[src/rtl/uart_tx_fifo_reader.sv]
`timescale 1ns/1ps
`default_nettype none
// ==== uart_tx_fifo_reader : pops words from a TX FIFO, serialises start/data/parity/stop ====
// ==== Rev 1.0                                                                            ====
module uart_tx_fifo_reader #(
  parameter int DATA_SIZE    = 8,
  parameter int CLKS_PER_BIT = 16,
  parameter int PARITY_EN    = 0,
  parameter int PARITY_ODD   = 0,
  parameter int STOP_BITS    = 1
) (
  input  logic                 clk,
  input  logic                 rst_n,
  input  logic                 tx_en,
  input  logic [DATA_SIZE-1:0] fifo_data,
  input  logic                 fifo_empty,
  output logic                 fifo_rd_en,
  output logic                 tx,
  output logic                 busy,
  output logic                 tx_done
);

  localparam int BAUD_W = (CLKS_PER_BIT > 1) ? $clog2(CLKS_PER_BIT) : 1;
  localparam int BIT_W  = $clog2(DATA_SIZE + 1);

  localparam logic [2:0] c_IDLE   = 3'd0;
  localparam logic [2:0] c_FETCH  = 3'd1;
  localparam logic [2:0] c_LOAD   = 3'd2;
  localparam logic [2:0] c_START  = 3'd3;
  localparam logic [2:0] c_DATA   = 3'd4;
  localparam logic [2:0] c_PARITY = 3'd5;
  localparam logic [2:0] c_STOP   = 3'd6;

  localparam logic [BAUD_W-1:0] c_BAUD_LAST = BAUD_W'(CLKS_PER_BIT - 1);
  localparam logic [BIT_W-1:0]  c_DATA_LAST = BIT_W'(DATA_SIZE - 1);
  localparam logic [BIT_W-1:0]  c_STOP_LAST = BIT_W'(STOP_BITS - 1);
  localparam logic              c_ODD       = (PARITY_ODD != 0);

  logic [2:0]           r_state;
  logic                 r_tx;
  logic [DATA_SIZE-1:0] r_shift;
  logic                 r_parity;
  logic [BAUD_W-1:0]    r_baud;
  logic [BIT_W-1:0]     r_bit;

  logic                 w_baud_last;
  logic [BAUD_W-1:0]    w_baud_next;
  logic [DATA_SIZE-1:0] w_shift_next;

  assign w_baud_last  = (r_baud == c_BAUD_LAST);
  assign w_baud_next  = w_baud_last ? '0 : r_baud + BAUD_W'(1);
  assign w_shift_next = r_shift >> 1;

  assign fifo_rd_en = (r_state == c_FETCH);
  assign busy       = (r_state != c_IDLE);
  assign tx_done    = (r_state == c_STOP) && w_baud_last && (r_bit == c_STOP_LAST);
  assign tx         = r_tx;

  // r_tx is loaded with the level of the state being entered, so the line is always flop-driven
  always_ff @(posedge clk or negedge rst_n) begin
    if (!rst_n) begin
      r_state  <= c_IDLE;
      r_tx     <= 1'b1;
      r_shift  <= '0;
      r_parity <= 1'b0;
      r_baud   <= '0;
      r_bit    <= '0;
    end else begin
      case (r_state)
        c_IDLE: begin
          r_tx <= 1'b1;
          if (tx_en && !fifo_empty) r_state <= c_FETCH;
        end
        c_FETCH: r_state <= c_LOAD;
        c_LOAD: begin
          r_shift  <= fifo_data;
          r_parity <= (^fifo_data) ^ c_ODD;
          r_baud   <= '0;
          r_bit    <= '0;
          r_tx     <= 1'b0;
          r_state  <= c_START;
        end
        c_START: begin
          r_baud <= w_baud_next;
          if (w_baud_last) begin
            r_tx    <= r_shift[0];
            r_state <= c_DATA;
          end
        end
        c_DATA: begin
          r_baud <= w_baud_next;
          if (w_baud_last) begin
            r_shift <= w_shift_next;
            if (r_bit == c_DATA_LAST) begin
              r_bit <= '0;
              if (PARITY_EN != 0) begin
                r_tx    <= r_parity;
                r_state <= c_PARITY;
              end else begin
                r_tx    <= 1'b1;
                r_state <= c_STOP;
              end
            end else begin
              r_bit <= r_bit + BIT_W'(1);
              r_tx  <= w_shift_next[0];
            end
          end
        end
        c_PARITY: begin
          r_baud <= w_baud_next;
          if (w_baud_last) begin
            r_tx    <= 1'b1;
            r_state <= c_STOP;
          end
        end
        c_STOP: begin
          r_baud <= w_baud_next;
          // r_bit is reused to count stop bits
          if (w_baud_last) begin
            if (r_bit == c_STOP_LAST) begin
              r_bit   <= '0;
              r_state <= c_IDLE;
            end else begin
              r_bit <= r_bit + BIT_W'(1);
            end
          end
        end
        default: begin
          r_tx    <= 1'b1;
          r_state <= c_IDLE;
        end
      endcase
    end
  end

endmodule
`default_nettype wire

[config.mk]
export PLATFORM = asap7
export DESIGN_NAME = uart_tx_fifo_reader
export DESIGN_NICKNAME = d
export VERILOG_FILES = /design/src/rtl/uart_tx_fifo_reader.sv
export SDC_FILE = /design/constraint.sdc
export NUM_CORES = 1
export LEC_CHECK = 0
export BUFFER_PORTS_ARGS = -buffer_cell BUFx4_ASAP7_75t_R
export CORE_ASPECT_RATIO = 0.7
export CORE_MARGIN = 1
export CORE_UTILIZATION = 50
export CORNER = TC
export CTS_BUF_LIST = BUFx2_ASAP7_75t_R BUFx4_ASAP7_75t_R BUFx8_ASAP7_75t_R
export DETAILED_ROUTE_END_ITERATION = 10
export PLACE_DENSITY_LB_ADDON = 0.25
export SYNTH_ARGS = -nofsm -noshare
export SYNTH_HDL_FRONTEND = slang
export SYNTH_SLANG_ARGS = --single-unit
[constraint.sdc]
# times in ps, capacitances in fF
create_clock -name clk -period 361 [get_ports clk]
set_input_delay 54.15 -clock clk [delete_from_list [all_inputs] [get_ports clk]]
set_output_delay 54.15 -clock clk [all_outputs]
set_load 2 [all_outputs]
==> results.sh <==
export IMPL_relSlewSlack_pct=60.9
export IMPL_crit_path_start_kind="flop"
export IMPL_critical_path_class="reg -> out"
export IMPL_synth_cell_types=28
export IMPL_clock_sinks=20
export IMPL_post_route_util_pct=60.3
export IMPL_port_buffers=15
export IMPL_grt_pass1_vias=1285
export IMPL_power_leakage_nw=16.9
export IMPL_syn_area_um2=19.6
export IMPL_hpwl_um=251
export IMPL_ioPinCount=16
export IMPL_area_growth_pct=17.6
export IMPL_r2r_start="r_state[0]"
export IMPL_finalCritPeriodShare_pct=93.3
export IMPL_track_usage_pct=6.44
export IMPL_synth_commonest_cells="DFFASRHQNx1, OA21x2"
export IMPL_setup_viol=0
export IMPL_status="finished, final reports clean"
export IMPL_worst_r2r_path_depth=5
export IMPL_overflow=0
export IMPL_syn_area_per_cell_um2=0.132
export IMPL_async_flop_share_pct=100
export IMPL_layout_drive_gt1_share_pct=32.8
export IMPL_cts_buffers_inserted=3
export IMPL_rows=19
export IMPL_fin_crit_ps=337
export IMPL_yosysMostFrequentCell="DFFASRHQNx1"
export IMPL_clockBufferDepth=2
export IMPL_fin_skew_ps=4.74
export IMPL_wl_per_cell_um=1.57
export IMPL_finalHoldViolCount=0
export IMPL_ys_warn_count=1
export IMPL_rsz0062_at_grt="no"
export IMPL_yosysTopAreaCell="DFFASRHQNx1"
export IMPL_fin_nets=196
export IMPL_core_um2=38.2
export IMPL_ant_nets=0
export IMPL_p_per_area_nw_per_um2=14000
export IMPL_drc=0
export IMPL_drv_slew=0
export IMPL_die_area_um2=68.6
export IMPL_reg2reg_slack_ps=62
export IMPL_post_cts_resized=0
export IMPL_clock_latency_ps=48
export IMPL_grt_max_degree=21
export IMPL_setup_tns_ps=0
export IMPL_initialDrtViolationCount=44
export IMPL_finalWirelength_um=347
export IMPL_die_width_um=9.48
export IMPL_worstMarginPinSlew_ps=125
export IMPL_ir_drop_mv=3.46
export IMPL_cts_root_buf="BUFx2"
export IMPL_place_gp_congestion=0.516
export IMPL_cap_violations=0
export IMPL_min_path_type="in -> async"
export IMPL_vias_per_cell=6.57
export IMPL_fp_dieH_um=7.24
export IMPL_diodes=0
export IMPL_synthDominantCellAreaShare_pct=38.7
export IMPL_synth_ff_type="DFFASRHQNx1"
export IMPL_cp_required_ps=307
export IMPL_critPathMaxFanout=11
export IMPL_fmax_mhz=2970
export IMPL_cts_setup_buffers=0
export IMPL_grt_pass1_wl_um=570
export IMPL_clk_pin_slew_worst_paths_ps=35
export IMPL_cts_htree_levels=1
export IMPL_first_pass_iters=2
export IMPL_num_vias=1452
export IMPL_tritoncts="done"
export IMPL_worst_ep_arrival_time_ps=283
export IMPL_ys_ff_latch=20
export IMPL_synthTopCellsByArea="DFFASRHQNx1, OA21x2, AO21x1"
export IMPL_initial_core_util_pct=51.2
export IMPL_seq_area_frac_synth_pct=38.7
export IMPL_synthCells=148
export IMPL_reg2reg_to="r_bit[0]"
export IMPL_worstSetupEndpointType="primary output"
export IMPL_holdBufCountCts=0
==> power breakdown <==
part           internal [mW]  total (mW)  switching [mW]
clock                 0.0179      0.0385          0.0206
combinational         0.0887       0.169          0.0799
sequential            0.0918       0.116          0.0242
==> cell usage in the layout (no fill, tap or decap) <==
master | netlist | final
NOR2x1 | 10 | 10
OR3x1 | 12 | 12
AOI21x1 | 6 | 6
MAJx2 | 1 | 1
DFFASRHQNx1 | 20 | 20
AOI211x1 | 1 | 1
AO21x1 | 12 | 12
OR4x1 | 4 | 4
AND3x1 | 3 | 3
NAND2x1 | 12 | 12
BUFx2 | 6 | 3
AO221x1 | 2 | 2
TIEHIx1 | 1 | 20
OR5x1 | 2 | 2
OAI21x1 | 3 | 3
XOR2x2 | 2 | 2
BUFx4 | 0 | 15
OR2x2 | 4 | 4
BUFx8 | 0 | 1
INVx1 | 12 | 12
OA21x2 | 14 | 14
OA211x2 | 4 | 4
BUFx3 | 1 | 6
AND4x1 | 2 | 2
AO32x1 | 2 | 2
INVx2 | 1 | 1
AND2x2 | 8 | 8
XNOR2x2 | 1 | 1
==> area by class of cell <==
cell class / instances / area, um2
Timing Repair Buffer: 21 / 2.06
Multi-Input combinational cell: 105 / 10.4
Clock buffer: 4 / 0.394
Sequential cell: 20 / 7.58
Tie cell: 20 / 0.875
Fill cell: 206 / 15.2
Tap cell: 38 / 1.11
Inverter: 13 / 0.583
==> metal layers <==
metal  wire (um)  track usage (%)  vias to the layer above  share of wire [%]
M1             -                -                      561                  -
M2           146             15.6                      792                 42
M3           162             12.2                       87                 47
M4            29             2.46                       12                8.4
M5             8             1.38                        0                2.3
M6             0                0                        0                  0
M7             0                0                        -                  0
==> critical path, cell delays in order (launching register included) <==
cell         delay, ps
DFFASRHQNx1         85
OR4x1               49
BUFx3               31
INVx1               13
AND4x1              31
BUFx4               26
==> flip-flops by register name, indices dropped and copies added (netlist names) <==
register,cells
r_baud,4
r_bit,4
r_state,3
r_shift,8
tx,1
==> stage by stage <==
step	setup WS [ps]	power, mW	std cells	area [um2]	hold slack (ps)
5_1_grt	16.1	0.334	221	23.0	6.44
3_3_place_gp	67.9	0.283	216	22.6	60.1
2_1_floorplan	94.2	0.271	167	20.4	27.5
3_5_place_dp	61.3	0.285	216	22.6	61.6
6_report	24.2	0.323	221	23.0	6.97
4_1_cts	1.42	0.323	220	22.9	7.51
==> worst max path at each step <==
stage               start    endpoint  slack, ps  cells after the start
6_report        r_baud[0]     tx_done         24                      5
4_1_cts        r_state[2]     tx_done          1                      4
2_1_floorplan   r_baud[0]  r_shift[4]         94                      7
5_1_grt         r_baud[0]     tx_done         16                      5
3_3_place_gp   r_state[2]     tx_done         68                      4
3_5_place_dp   r_state[2]     tx_done         61                      4
==> kinds of logic (layout without fill, tap and decap cells) <==
logic type               count (synthesis)  after routing  synth area share (%)
buffers and inverters                   22             38                  7.74
AO/OA/AOI/OAI                           44             44                  24.0
XOR/XNOR                                 3              3                  2.46
flip-flops                              20             20                  38.7
AND/OR/NAND/NOR                         57             57                  26.2
other                                    1             20                 0.223
adder cells (fa/ha/maj)                  1              1                 0.670
(Power assumes the default switching activity.)
